[src/rtl/vga_frame_pkg.sv]
// Shared constants and types for the camera frame-buffer VGA read side.
package vga_frame_pkg;
  // 640x480@60 Hz timing (pixel clock 25 MHz)
  localparam int VGA_H_ACTIVE = 640;
  localparam int VGA_H_FP     = 16;
  localparam int VGA_H_SYNC   = 96;
  localparam int VGA_H_BP     = 48;
  localparam int VGA_V_ACTIVE = 480;
  localparam int VGA_V_FP     = 10;
  localparam int VGA_V_SYNC   = 2;
  localparam int VGA_V_BP     = 33;
  localparam int VGA_ADDR_W   = 19;
  localparam int VGA_DATA_W   = 8;

  localparam int FRAME_PIXELS = VGA_H_ACTIVE * VGA_V_ACTIVE;  // 307200
  localparam int LAST_ADDR    = FRAME_PIXELS - 1;             // 307199

  typedef enum logic {
    WAIT = 1'b0,
    SCAN = 1'b1
  } state_t;
endpackage

[src/rtl/vga_timing_gen.sv]
// Horizontal/vertical raster counters and stage-0 timing decode.
// Counters sit at zero while i_en is low, so the first enabled cycle is h=0, v=0.
module vga_timing_gen
  import vga_frame_pkg::*;
#(
  parameter int H_ACTIVE = VGA_H_ACTIVE,
  parameter int H_FP     = VGA_H_FP,
  parameter int H_SYNC   = VGA_H_SYNC,
  parameter int H_BP     = VGA_H_BP,
  parameter int V_ACTIVE = VGA_V_ACTIVE,
  parameter int V_FP     = VGA_V_FP,
  parameter int V_SYNC   = VGA_V_SYNC,
  parameter int V_BP     = VGA_V_BP
) (
  input  logic clk_i,
  input  logic rst,
  input  logic i_en,
  output logic o_visible,
  output logic o_hsync_n,
  output logic o_vsync_n,
  output logic o_line_end,
  output logic o_frame_end
);
  localparam int H_TOTAL = H_ACTIVE + H_FP + H_SYNC + H_BP;
  localparam int V_TOTAL = V_ACTIVE + V_FP + V_SYNC + V_BP;
  localparam int HW      = $clog2(H_TOTAL);
  localparam int VW      = $clog2(V_TOTAL);

  logic [HW-1:0] r_h_cnt;
  logic [VW-1:0] r_v_cnt;
  logic          w_hs_win;
  logic          w_vs_win;

  assign o_line_end  = i_en && (r_h_cnt == HW'(H_TOTAL - 1));
  assign o_frame_end = o_line_end && (r_v_cnt == VW'(V_TOTAL - 1));

  // Free-running raster counters; v advances on each line wrap
  always_ff @(posedge clk_i) begin
    if (rst || !i_en) begin
      r_h_cnt <= '0;
      r_v_cnt <= '0;
    end else if (o_line_end) begin
      r_h_cnt <= '0;
      r_v_cnt <= o_frame_end ? '0 : r_v_cnt + VW'(1);
    end else begin
      r_h_cnt <= r_h_cnt + HW'(1);
    end
  end

  assign w_hs_win = (r_h_cnt >= HW'(H_ACTIVE + H_FP)) &&
                    (r_h_cnt <  HW'(H_ACTIVE + H_FP + H_SYNC));
  assign w_vs_win = (r_v_cnt >= VW'(V_ACTIVE + V_FP)) &&
                    (r_v_cnt <  VW'(V_ACTIVE + V_FP + V_SYNC));

  assign o_visible = i_en && (r_h_cnt < HW'(H_ACTIVE)) && (r_v_cnt < VW'(V_ACTIVE));
  assign o_hsync_n = !(i_en && w_hs_win);
  assign o_vsync_n = !(i_en && w_vs_win);
endmodule

[src/rtl/vga_frame_reader.sv]
// Frame-buffer scan-out: waits for a complete captured frame, then reads the
// buffer in raster order and drives VGA with the read latency absorbed.
module vga_frame_reader
  import vga_frame_pkg::*;
#(
  parameter int H_ACTIVE = VGA_H_ACTIVE,
  parameter int H_FP     = VGA_H_FP,
  parameter int H_SYNC   = VGA_H_SYNC,
  parameter int H_BP     = VGA_H_BP,
  parameter int V_ACTIVE = VGA_V_ACTIVE,
  parameter int V_FP     = VGA_V_FP,
  parameter int V_SYNC   = VGA_V_SYNC,
  parameter int V_BP     = VGA_V_BP,
  parameter int ADDR_W   = VGA_ADDR_W,
  parameter int DATA_W   = VGA_DATA_W
) (
  input  logic              clk_i,
  input  logic              rst,
  input  logic              frame_ready_i,
  output logic [ADDR_W-1:0] ram_adr_o,
  output logic              ram_re_o,
  input  logic [DATA_W-1:0] ram_dat_i,
  output logic              hsync_o,
  output logic              vsync_o,
  output logic              de_o,
  output logic [DATA_W-1:0] rgb_o,
  output logic              frame_done_o,
  output logic              scanning_o
);
  localparam logic [ADDR_W-1:0] LAST_PIX = ADDR_W'(H_ACTIVE * V_ACTIVE - 1);

  state_t            r_state;
  logic              r_scanning;
  logic [ADDR_W-1:0] r_addr;     // address of the next visible pixel
  logic [ADDR_W-1:0] r_adr_q;    // last driven address, held through blanking
  logic              r_hsync;
  logic              r_vsync;
  logic              r_de;
  logic [1:0]        r_done_pipe; // last-pixel marker: issue -> output -> done
  logic              w_en;
  logic              w_visible;
  logic              w_hsync_n;
  logic              w_vsync_n;
  logic              w_line_end;
  logic              w_frame_end;

  assign w_en = (r_state == SCAN);

  vga_timing_gen #(
    .H_ACTIVE(H_ACTIVE), .H_FP(H_FP), .H_SYNC(H_SYNC), .H_BP(H_BP),
    .V_ACTIVE(V_ACTIVE), .V_FP(V_FP), .V_SYNC(V_SYNC), .V_BP(V_BP)
  ) u_timing (
    .clk_i      (clk_i),
    .rst        (rst),
    .i_en       (w_en),
    .o_visible  (w_visible),
    .o_hsync_n  (w_hsync_n),
    .o_vsync_n  (w_vsync_n),
    .o_line_end (w_line_end),
    .o_frame_end(w_frame_end)
  );

  // Control FSM: arm on the first ready frame, then scan until reset
  always_ff @(posedge clk_i) begin
    if (rst) begin
      r_state    <= WAIT;
      r_scanning <= 1'b0;
    end else begin
      case (r_state)
        WAIT: if (frame_ready_i) begin
          r_state    <= SCAN;
          r_scanning <= 1'b1;
        end
        SCAN: begin
          r_state    <= SCAN;
          r_scanning <= 1'b1;
        end
        default: begin
          r_state    <= WAIT;
          r_scanning <= 1'b0;
        end
      endcase
    end
  end

  // Raster address: +1 per visible pixel, saturates at the last pixel, rewinds at frame end
  always_ff @(posedge clk_i) begin
    if (rst || !w_en) begin
      r_addr  <= '0;
      r_adr_q <= '0;
    end else begin
      r_adr_q <= ram_adr_o;
      if (w_frame_end)
        r_addr <= '0;
      else if (w_visible && (r_addr != LAST_PIX))
        r_addr <= r_addr + ADDR_W'(1);
    end
  end

  assign ram_re_o  = w_visible;
  assign ram_adr_o = w_visible ? r_addr : r_adr_q;

  // Output stage: delay timing one cycle to line up with the buffer read data
  always_ff @(posedge clk_i) begin
    if (rst || !w_en) begin
      r_hsync     <= 1'b1;
      r_vsync     <= 1'b1;
      r_de        <= 1'b0;
      r_done_pipe <= '0;
    end else begin
      r_hsync     <= w_hsync_n;
      r_vsync     <= w_vsync_n;
      r_de        <= w_visible;
      r_done_pipe <= {r_done_pipe[0], w_visible && (r_addr == LAST_PIX)};
    end
  end

  assign hsync_o      = r_hsync;
  assign vsync_o      = r_vsync;
  assign de_o         = r_de;
  assign rgb_o        = r_de ? ram_dat_i : '0;
  assign frame_done_o = r_done_pipe[1];
  assign scanning_o   = r_scanning;
endmodule

[config.mk]
export PLATFORM = asap7
export DESIGN_NAME = vga_frame_reader
export DESIGN_NICKNAME = d
export VERILOG_FILES = /design/src/rtl/vga_frame_pkg.sv /design/src/rtl/vga_timing_gen.sv /design/src/rtl/vga_frame_reader.sv
export SDC_FILE = /design/constraint.sdc
export NUM_CORES = 1
export LEC_CHECK = 0
export BUFFER_PORTS_ARGS = -buffer_cell BUFx3_ASAP7_75t_R
export CELL_PAD_IN_SITES_DETAIL_PLACEMENT = 1
export CELL_PAD_IN_SITES_GLOBAL_PLACEMENT = 1
export CORE_ASPECT_RATIO = 0.6
export CORE_MARGIN = 3
export CORE_UTILIZATION = 42
export CORNER = TC
export DETAILED_ROUTE_END_ITERATION = 10
export MAX_ROUTING_LAYER = M5
export PLACE_DENSITY_LB_ADDON = 0.1
export SYNTH_ARGS = -nofsm -noshare
export SYNTH_HDL_FRONTEND = slang
export SYNTH_HIERARCHICAL = 1
export SYNTH_MINIMUM_KEEP_SIZE = 0
export SYNTH_SLANG_ARGS = --single-unit
export TNS_END_PERCENT = 10
[constraint.sdc]
# times in ps, capacitances in fF
create_clock -name clk_i -period 350 [get_ports clk_i]
set_clock_uncertainty 10 [all_clocks]
set_input_delay 0 -clock clk_i [delete_from_list [all_inputs] [get_ports clk_i]]
set_output_delay 0 -clock clk_i [all_outputs]
set_load 2 [all_outputs]
==> flow_results.xml, run 1 <==
<?xml version="1.0" encoding="UTF-8"?>
<metrics>
  <group name="clocking">
    <metric name="clk-insertion-delay-late" unit="ps">61</metric>
    <metric name="post-cts-setup-buffers" unit="">0</metric>
    <metric name="cts_tree" unit="">built</metric>
    <metric name="numCtsBuffers" unit="">9</metric>
    <metric name="clockBufferDepth" unit="">2</metric>
    <metric name="clock_sinks" unit="">65</metric>
    <metric name="clk_root_buffer_cell" unit="">BUFx4</metric>
    <metric name="cts.htree.levels" unit="">3</metric>
    <metric name="clk_transition_reported_paths" unit="ps">19</metric>
  </group>
  <group name="global_routing">
    <metric name="grt_first_pass_wirelength" unit="um">1470</metric>
    <metric name="gr-usage-all-layers" unit="">0.0563</metric>
    <metric name="grt-ovfl-total" unit="">0</metric>
    <metric name="pin_count_of_the_biggest_net_entering_global_routing" unit="">22</metric>
    <metric name="via_count_of_the_first_global_routing_pass" unit="">2839</metric>
  </group>
  <group name="run_status">
    <metric name="status" unit="">complete, no violations</metric>
  </group>
  <group name="floorplan">
    <metric name="num_rows" unit="">28</metric>
    <metric name="die_y" unit="um">13.9</metric>
    <metric name="ios" unit="">44</metric>
    <metric name="dieWidth" unit="um">19.2</metric>
    <metric name="fp.coreArea" unit="um^2">99.2</metric>
    <metric name="dieArea" unit="um^2">267</metric>
    <metric name="initial_core_util" unit="">0.441</metric>
  </group>
  <group name="synthesis">
    <metric name="synth_nets" unit="">337</metric>
    <metric name="syn-cell-area" unit="um^2">43.7</metric>
    <metric name="synth-simple-area-share" unit="">0.334</metric>
    <metric name="avgSynthCellArea" unit="um^2">0.134</metric>
    <metric name="synth-seq-area-share" unit="">0.433</metric>
    <metric name="arithmetic_cell_share_of_the_synthesized_area_counting_full_adders_half_adders_and_majority_gates" unit="">0</metric>
    <metric name="synth_cell_type_count" unit="">32</metric>
    <metric name="complex_gate_fraction_of_the_synthesized_area" unit="">0.154</metric>
    <metric name="synth-warning-count" unit="">33</metric>
    <metric name="syn_inst" unit="">326</metric>
    <metric name="synth.ff_latch_count" unit="">65</metric>
    <metric name="synth_comb_area_leader" unit="">simple AND/OR/NAND/NOR gates</metric>
    <metric name="synthXorXnorAreaFrac" unit="">0.0293</metric>
  </group>
  <group name="route">
    <metric name="routedLengthm2" unit="um">454</metric>
    <metric name="detail_route.wirelength" unit="um">939</metric>
    <metric name="detailroute.wirelength.m4" unit="um">79</metric>
    <metric name="vias_per_cell" unit="">6.63</metric>
    <metric name="antenna_violating_nets_post_route" unit="">0</metric>
    <metric name="drc" unit="">0</metric>
    <metric name="vias" unit="">3004</metric>
    <metric name="route.m3.wl" unit="um">374</metric>
    <metric name="wire_per_inst" unit="um">2.07</metric>
    <metric name="drtIter0Drc" unit="">61</metric>
    <metric name="drt-pass1-iter-count" unit="">3</metric>
  </group>
  <group name="sta">
    <metric name="fin_setup_tns" unit="ps">0</metric>
    <metric name="final.period_utilization" unit="">0.957</metric>
    <metric name="worst_pin_slew" unit="ps">149</metric>
    <metric name="max_slew_margin" unit="">0.534</metric>
    <metric name="setup_violations" unit="">0</metric>
    <metric name="layout_min_cycle_time" unit="ps">335</metric>
    <metric name="final_max_slew_viol_count" unit="">0</metric>
    <metric name="final_hold_violating_endpoints" unit="">0</metric>
    <metric name="final.hold.worst_slack" unit="ps">12.1</metric>
    <metric name="final.setup.worst_slack" unit="ps">15.0</metric>
    <metric name="setup_repair_after_global_routing_missed_its_margin" unit="">false</metric>
    <metric name="max_freq" unit="MHz">2980</metric>
  </group>
  <group name="pwr">
    <metric name="pwr-share-clk" unit="">0.340</metric>
    <metric name="netSwitchingFraction" unit="">0.235</metric>
    <metric name="net-switching-power" unit="uW">96.6</metric>
    <metric name="static-leakage-power" unit="nW">50.9</metric>
    <metric name="irDropWorstVdd" unit="mV">1.59</metric>
    <metric name="power.sequential.fraction" unit="">0.545</metric>
    <metric name="share_comb_of_total_power" unit="">0.114</metric>
    <metric name="power-per-cell-area" unit="nW/um^2">7900</metric>
    <metric name="internal_power" unit="uW">314</metric>
  </group>
  <group name="setup_path">
    <metric name="worst-path-buf-inv" unit="">2</metric>
    <metric name="slowest_stage" unit="">DFFHQNx1</metric>
    <metric name="timing.critical_path.arrival" unit="ps">375</metric>
    <metric name="crit_chain" unit="">INVx1, OR3x1, AND5x2, INVx2, OR3x1, OR5x1, XOR2x2, AND2x4</metric>
    <metric name="critical-path-max-stage-delay" unit="ps">64</metric>
    <metric name="worst-endpoint-required" unit="ps">390</metric>
    <metric name="worst-setup-path-type" unit="">flop to flop</metric>
    <metric name="startpoint_type" unit="">flop</metric>
    <metric name="critical-path-top-delay-family" unit="">simple AND/OR/NAND/NOR gates</metric>
    <metric name="critPathCaptureType" unit="">flop</metric>
    <metric name="r2r_setup_slack" unit="ps">15</metric>
    <metric name="path_max_fanout" unit="">4</metric>
    <metric name="timing.critical_path.mode_cell" unit="">OR3x1</metric>
  </group>
  <group name="finish">
    <metric name="layout.cells.most_common" unit="">DFFHQNx1</metric>
    <metric name="antennaDiodeCount" unit="">0</metric>
    <metric name="layout.cell_area.non_filler" unit="um^2">52.0</metric>
    <metric name="fin_nets" unit="">406</metric>
    <metric name="drive_above_1_share" unit="">0.456</metric>
    <metric name="areaGrowthSynthToFinish" unit="%">18.9</metric>
    <metric name="most-common-layout-cells" unit="">DFFHQNx1 (65), BUFx3 (63), AND2x2 (57)</metric>
    <metric name="final_cell_count_no_fill" unit="">453</metric>
  </group>
  <group name="placed_design">
    <metric name="gpl.final_weighted_congestion" unit="">0.581</metric>
    <metric name="placement.setup.worst_slack" unit="ps">14.2</metric>
    <metric name="detailed_place.area" unit="um^2">50.1</metric>
    <metric name="dp.cells" unit="">432</metric>
    <metric name="dp.final_hpwl" unit="um">724</metric>
    <metric name="numPortBuffers" unit="">43</metric>
  </group>
  <group name="flow_run">
    <metric name="cap_violations" unit="">0</metric>
  </group>
  <group name="hold_path">
    <metric name="hp-class" unit="">input port to flop</metric>
  </group>
</metrics>
[area by class of cell]
class	instances	area [um^2]
Fill cell	669	47.2
Clock buffer	13	1.39
Timing Repair Buffer	71	6.09
Inverter	24	1.15
Sequential cell	65	19.0
Multi-Input combinational cell	224	22.8
Tap cell	56	1.63
[routing by layer]
metal	up-vias	part of all wire	global-route usage
M7	-	0	-
M6	0	0	-
M5	0	0.033	0.0123
M4	41	0.084	0.0250
M3	102	0.40	0.0692
M2	1612	0.48	0.107
M1	1249	-	-
[power by group through the flow]
stage / logic (mW) / registers (mW) / clock network [mW]
2_1_floorplan: 0.0295 / 0.233 / 0
3_3_place_gp: 0.0460 / 0.233 / 0
3_5_place_dp: 0.0463 / 0.233 / 0
4_1_cts: 0.0481 / 0.224 / 0.143
5_1_grt: 0.0498 / 0.224 / 0.150
6_report: 0.0469 / 0.224 / 0.140
[final timing paths]
check / from / end / depth (start not counted)
worst max register to register: u_timing/r_h_cnt[8] / r_addr[17] / 8
worst min-delay path: rst / scanning_o / 6
worst min register to register: r_done_pipe[0] / r_done_pipe[1] / 1
worst max-delay path: u_timing/r_h_cnt[8] / r_addr[17] / 8
[Yosys cell counts, drive strengths merged]
cell type	instances	area [um^2]
DFFHQN	65	19.0
AND2	58	5.13
INV	24	1.12
AND3	21	1.85
OR3	21	1.84
AOI21	19	2.22
OAI21	18	2.10
BUF	13	1.04
NAND2	12	1.05
NOR2	10	0.875
OR4	10	1.05
AO21	9	0.816
OR2	9	0.816
OA211	7	0.816
OR5	6	0.714
AND5	5	0.583
XOR2	5	0.802
OA21	4	0.408
NOR3	3	0.481
XNOR2	3	0.481
AND4	2	0.204
AOI211	1	0.175
OA31	1	0.219
[cell families (layout without fill, tap and decap cells)]
kind of cell / after synthesis / in the layout
AOI/OAI and AO/OA: 59 / 59
xor gates and xnor gates: 8 / 8
buffers and inverters: 37 / 108
DFF: 65 / 65
and+or+nand+nor: 157 / 157
[flip-flops by register name, indices dropped and copies added (netlist names)]
signal            flops
u_timing/r_v_cnt     10
u_timing/r_h_cnt     10
r_addr               19
r_done_pipe           2
r_state               1
hsync_o               1
vsync_o               1
scanning_o            1
r_adr_q              19
de_o                  1
[through the flow]
step	utilization	power [mW]
after detailed placement	0.505	0.279
final	0.524	0.411
after global placement	0.505	0.279
after CTS	0.524	0.415
after floorplan	-	0.262
after global routing	0.524	0.423
[worst register-to-register path, stage delays in order (launching register included)]
cell      delay (ps)
DFFHQNx1          64
INVx1             14
OR3x1             22
AND5x2            44
INVx2             13
OR3x1             38
OR5x1             59
XOR2x2            42
AND2x4            18
[timing repair]
item,in CTS,in global routing
hold endpoints to repair,17,0
gates resized for setup,0,0
hold buffers,8,0
No activity file was read; power rests on OpenSTA's default activity.
==> inputs of run 2 (changes only) <==
--- a/config.mk
+++ b/config.mk
@@ -5,7 +5,7 @@
 export SDC_FILE = /design/constraint.sdc
 export NUM_CORES = 1
 export LEC_CHECK = 0
-export BUFFER_PORTS_ARGS = -buffer_cell BUFx3_ASAP7_75t_R
+export BUFFER_PORTS_ARGS = -buffer_cell BUFx2_ASAP7_75t_R
 export CELL_PAD_IN_SITES_DETAIL_PLACEMENT = 1
 export CELL_PAD_IN_SITES_GLOBAL_PLACEMENT = 1
 export CORE_ASPECT_RATIO = 0.6
==> run 2 against run 1 <==
  * Cell count rose by 0.66%
  * Sequential cell count is the same
  * Worst hold slack better by 0.42 ps
  * Worst setup slack worse by 0.15 ps
  * Wire length grew 0.85%
  * Global-route usage is 0.098 points higher
  * Die area stayed put
  * Via count up 1.8%
  * Register-to-register slack is essentially flat
  * Highest routed layer unchanged
==> flow_results.xml, run 2 (same netlist as run 1, synthesis figures left out) <==
<?xml version="1.0" encoding="UTF-8"?>
<metrics>
  <group name="run_status">
    <metric name="status" unit="">complete, no violations</metric>
  </group>
  <group name="setup_path">
    <metric name="critical-path-max-stage-delay" unit="ps">65</metric>
    <metric name="crit_chain" unit="">INVx1, OR3x1, AND5x2, INVx2, OR3x1, OR5x1, XOR2x2, AND2x4</metric>
    <metric name="path_max_fanout" unit="">4</metric>
    <metric name="timing.critical_path.mode_cell" unit="">OR3x1</metric>
    <metric name="startpoint_type" unit="">flop</metric>
    <metric name="timing.critical_path.arrival" unit="ps">378</metric>
    <metric name="slowest_stage" unit="">DFFHQNx1</metric>
    <metric name="worst-endpoint-required" unit="ps">392</metric>
    <metric name="worst-setup-path-type" unit="">flop to flop</metric>
    <metric name="critPathCaptureType" unit="">flop</metric>
  </group>
  <group name="route">
    <metric name="top_layer" unit="">M5</metric>
    <metric name="drc" unit="">0</metric>
    <metric name="drt-pass1-iter-count" unit="">2</metric>
    <metric name="detailroute.wirelength.m4" unit="um">75</metric>
    <metric name="routedLengthm2" unit="um">448</metric>
    <metric name="vias_per_cell" unit="">6.70</metric>
    <metric name="detail_route.wirelength" unit="um">947</metric>
    <metric name="wire_per_inst" unit="um">2.08</metric>
    <metric name="drtIter0Drc" unit="">31</metric>
    <metric name="vias" unit="">3057</metric>
    <metric name="route.m3.wl" unit="um">395</metric>
    <metric name="antenna_violating_nets_post_route" unit="">0</metric>
  </group>
  <group name="placed_design">
    <metric name="gpl.final_weighted_congestion" unit="">0.599</metric>
    <metric name="numPortBuffers" unit="">43</metric>
    <metric name="detailed_place.area" unit="um^2">49.4</metric>
    <metric name="dp.final_hpwl" unit="um">743</metric>
    <metric name="dp.cells" unit="">432</metric>
  </group>
  <group name="clocking">
    <metric name="numCtsBuffers" unit="">9</metric>
    <metric name="cts_resized" unit="">0</metric>
    <metric name="clockBufferDepth" unit="">2</metric>
    <metric name="cts.htree.levels" unit="">3</metric>
    <metric name="clk_transition_reported_paths" unit="ps">22</metric>
    <metric name="clk-insertion-delay-late" unit="ps">62</metric>
    <metric name="clock_sinks" unit="">65</metric>
    <metric name="clk_root_buffer_cell" unit="">BUFx4</metric>
    <metric name="cts_tree" unit="">built</metric>
  </group>
  <group name="global_routing">
    <metric name="gr-usage-all-layers" unit="">0.0573</metric>
    <metric name="grt-ovfl-total" unit="">0</metric>
    <metric name="via_count_of_the_first_global_routing_pass" unit="">2922</metric>
    <metric name="grt_first_pass_wirelength" unit="um">1500</metric>
    <metric name="pin_count_of_the_biggest_net_entering_global_routing" unit="">22</metric>
  </group>
  <group name="pwr">
    <metric name="irDropWorstVdd" unit="mV">2.07</metric>
    <metric name="static-leakage-power" unit="nW">49.4</metric>
    <metric name="power-per-cell-area" unit="nW/um^2">8340</metric>
  </group>
  <group name="finish">
    <metric name="layout.cell_area.non_filler" unit="um^2">51.8</metric>
    <metric name="antennaDiodeCount" unit="">0</metric>
    <metric name="final_cell_count_no_fill" unit="">456</metric>
    <metric name="areaGrowthSynthToFinish" unit="%">18.5</metric>
    <metric name="fin_nets" unit="">407</metric>
    <metric name="final_core_utilization" unit="">0.522</metric>
    <metric name="largest_registers" unit="">r_addr (19), r_adr_q (19)</metric>
    <metric name="layout.cells.most_common" unit="">DFFHQNx1</metric>
    <metric name="most-common-layout-cells" unit="">DFFHQNx1 (65), AND2x2 (57), BUFx2 (54)</metric>
    <metric name="drive_above_1_share" unit="">0.460</metric>
  </group>
  <group name="sta">
    <metric name="worst_pin_slew" unit="ps">148</metric>
    <metric name="final_max_slew_viol_count" unit="">0</metric>
    <metric name="final_hold_violating_endpoints" unit="">0</metric>
    <metric name="fin_setup_tns" unit="ps">0</metric>
    <metric name="max_freq" unit="MHz">2980</metric>
    <metric name="setup_repair_after_global_routing_missed_its_margin" unit="">false</metric>
    <metric name="final.period_utilization" unit="">0.958</metric>
    <metric name="max_slew_margin" unit="">0.538</metric>
    <metric name="setup_violations" unit="">0</metric>
    <metric name="layout_min_cycle_time" unit="ps">335</metric>
  </group>
  <group name="floorplan">
    <metric name="initial_core_util" unit="">0.441</metric>
    <metric name="fp.coreArea" unit="um^2">99.2</metric>
    <metric name="num_rows" unit="">28</metric>
    <metric name="dieWidth" unit="um">19.2</metric>
    <metric name="dieArea" unit="um^2">267</metric>
    <metric name="ios" unit="">44</metric>
    <metric name="die_y" unit="um">13.9</metric>
  </group>
  <group name="hold_path">
    <metric name="hp-class" unit="">input port to flop</metric>
  </group>
  <group name="flow_run">
    <metric name="cap_violations" unit="">0</metric>
  </group>
</metrics>
-- run 2: cell count changes in the layout (fill, tap and decap cells not counted) --
cell	change
BUFx3	-43
INVx3	+1
BUFx4f	-1
BUFx10	+2
BUFx2	+44
-- run 2: power by group --
group	internal, mW	switching (mW)
clock network	0.0885	0.0759
logic	0.0202	0.0239
registers	0.222	0.00163
-- run 2: layer usage --
| metal | GRT usage | vias to the layer above |
|---|---|---|
| M1 | - | 1253 |
| M7 | - | - |
| M6 | - | 0 |
| M3 | 0.0749 | 115 |
| M2 | 0.107 | 1653 |
| M5 | 0.0107 | 0 |
| M4 | 0.0234 | 36 |
-- run 2: repair_timing --
| item | CTS | global route |
|---|---|---|
| endpoints found under the hold margin | 8 | 0 |
| setup buffers | 0 | 0 |
| hold buffers | 9 | 0 |
-- run 2: worst paths after layout --
| kind | slack (ps) | to | cells after the start | start |
|---|---|---|---|---|
| worst max-delay path | 15 | r_addr[17] | 8 | u_timing/r_h_cnt[8] |
| worst min-delay path | 13 | scanning_o | 6 | rst |
| worst max register to register | 15 | r_addr[17] | 8 | u_timing/r_h_cnt[8] |
| worst min register to register | 35 | r_done_pipe[1] | 1 | r_done_pipe[0] |
-- run 2: per-stage QoR --
step	total power [mW]	hold slack [ps]	setup WS [ps]
after global placement	0.276	13.2	22.7
after detailed placement	0.276	13.7	16.0
after global routing	0.446	11.2	2.38
final	0.432	12.5	14.8
after CTS	0.436	9.12	13.7
after floorplan	0.262	-15.3	8.50
-- run 2: critical path, delay by kind of cell (launching register included) --
family	cells	cell delay, ps
AND/OR/NAND/NOR	5	181
flip-flops	1	65
XOR/XNOR	1	42
buffers and inverters	2	27
-- run 2: cell type report --
type	count	area (um^2)
clock buffer	14	1.68
clock inverter	1	0.0729
fill	707	47.4
inverter	24	1.15
multi-input combinational	224	22.8
sequential	65	19.0
tap	56	1.63
timing repair buffer	72	5.54
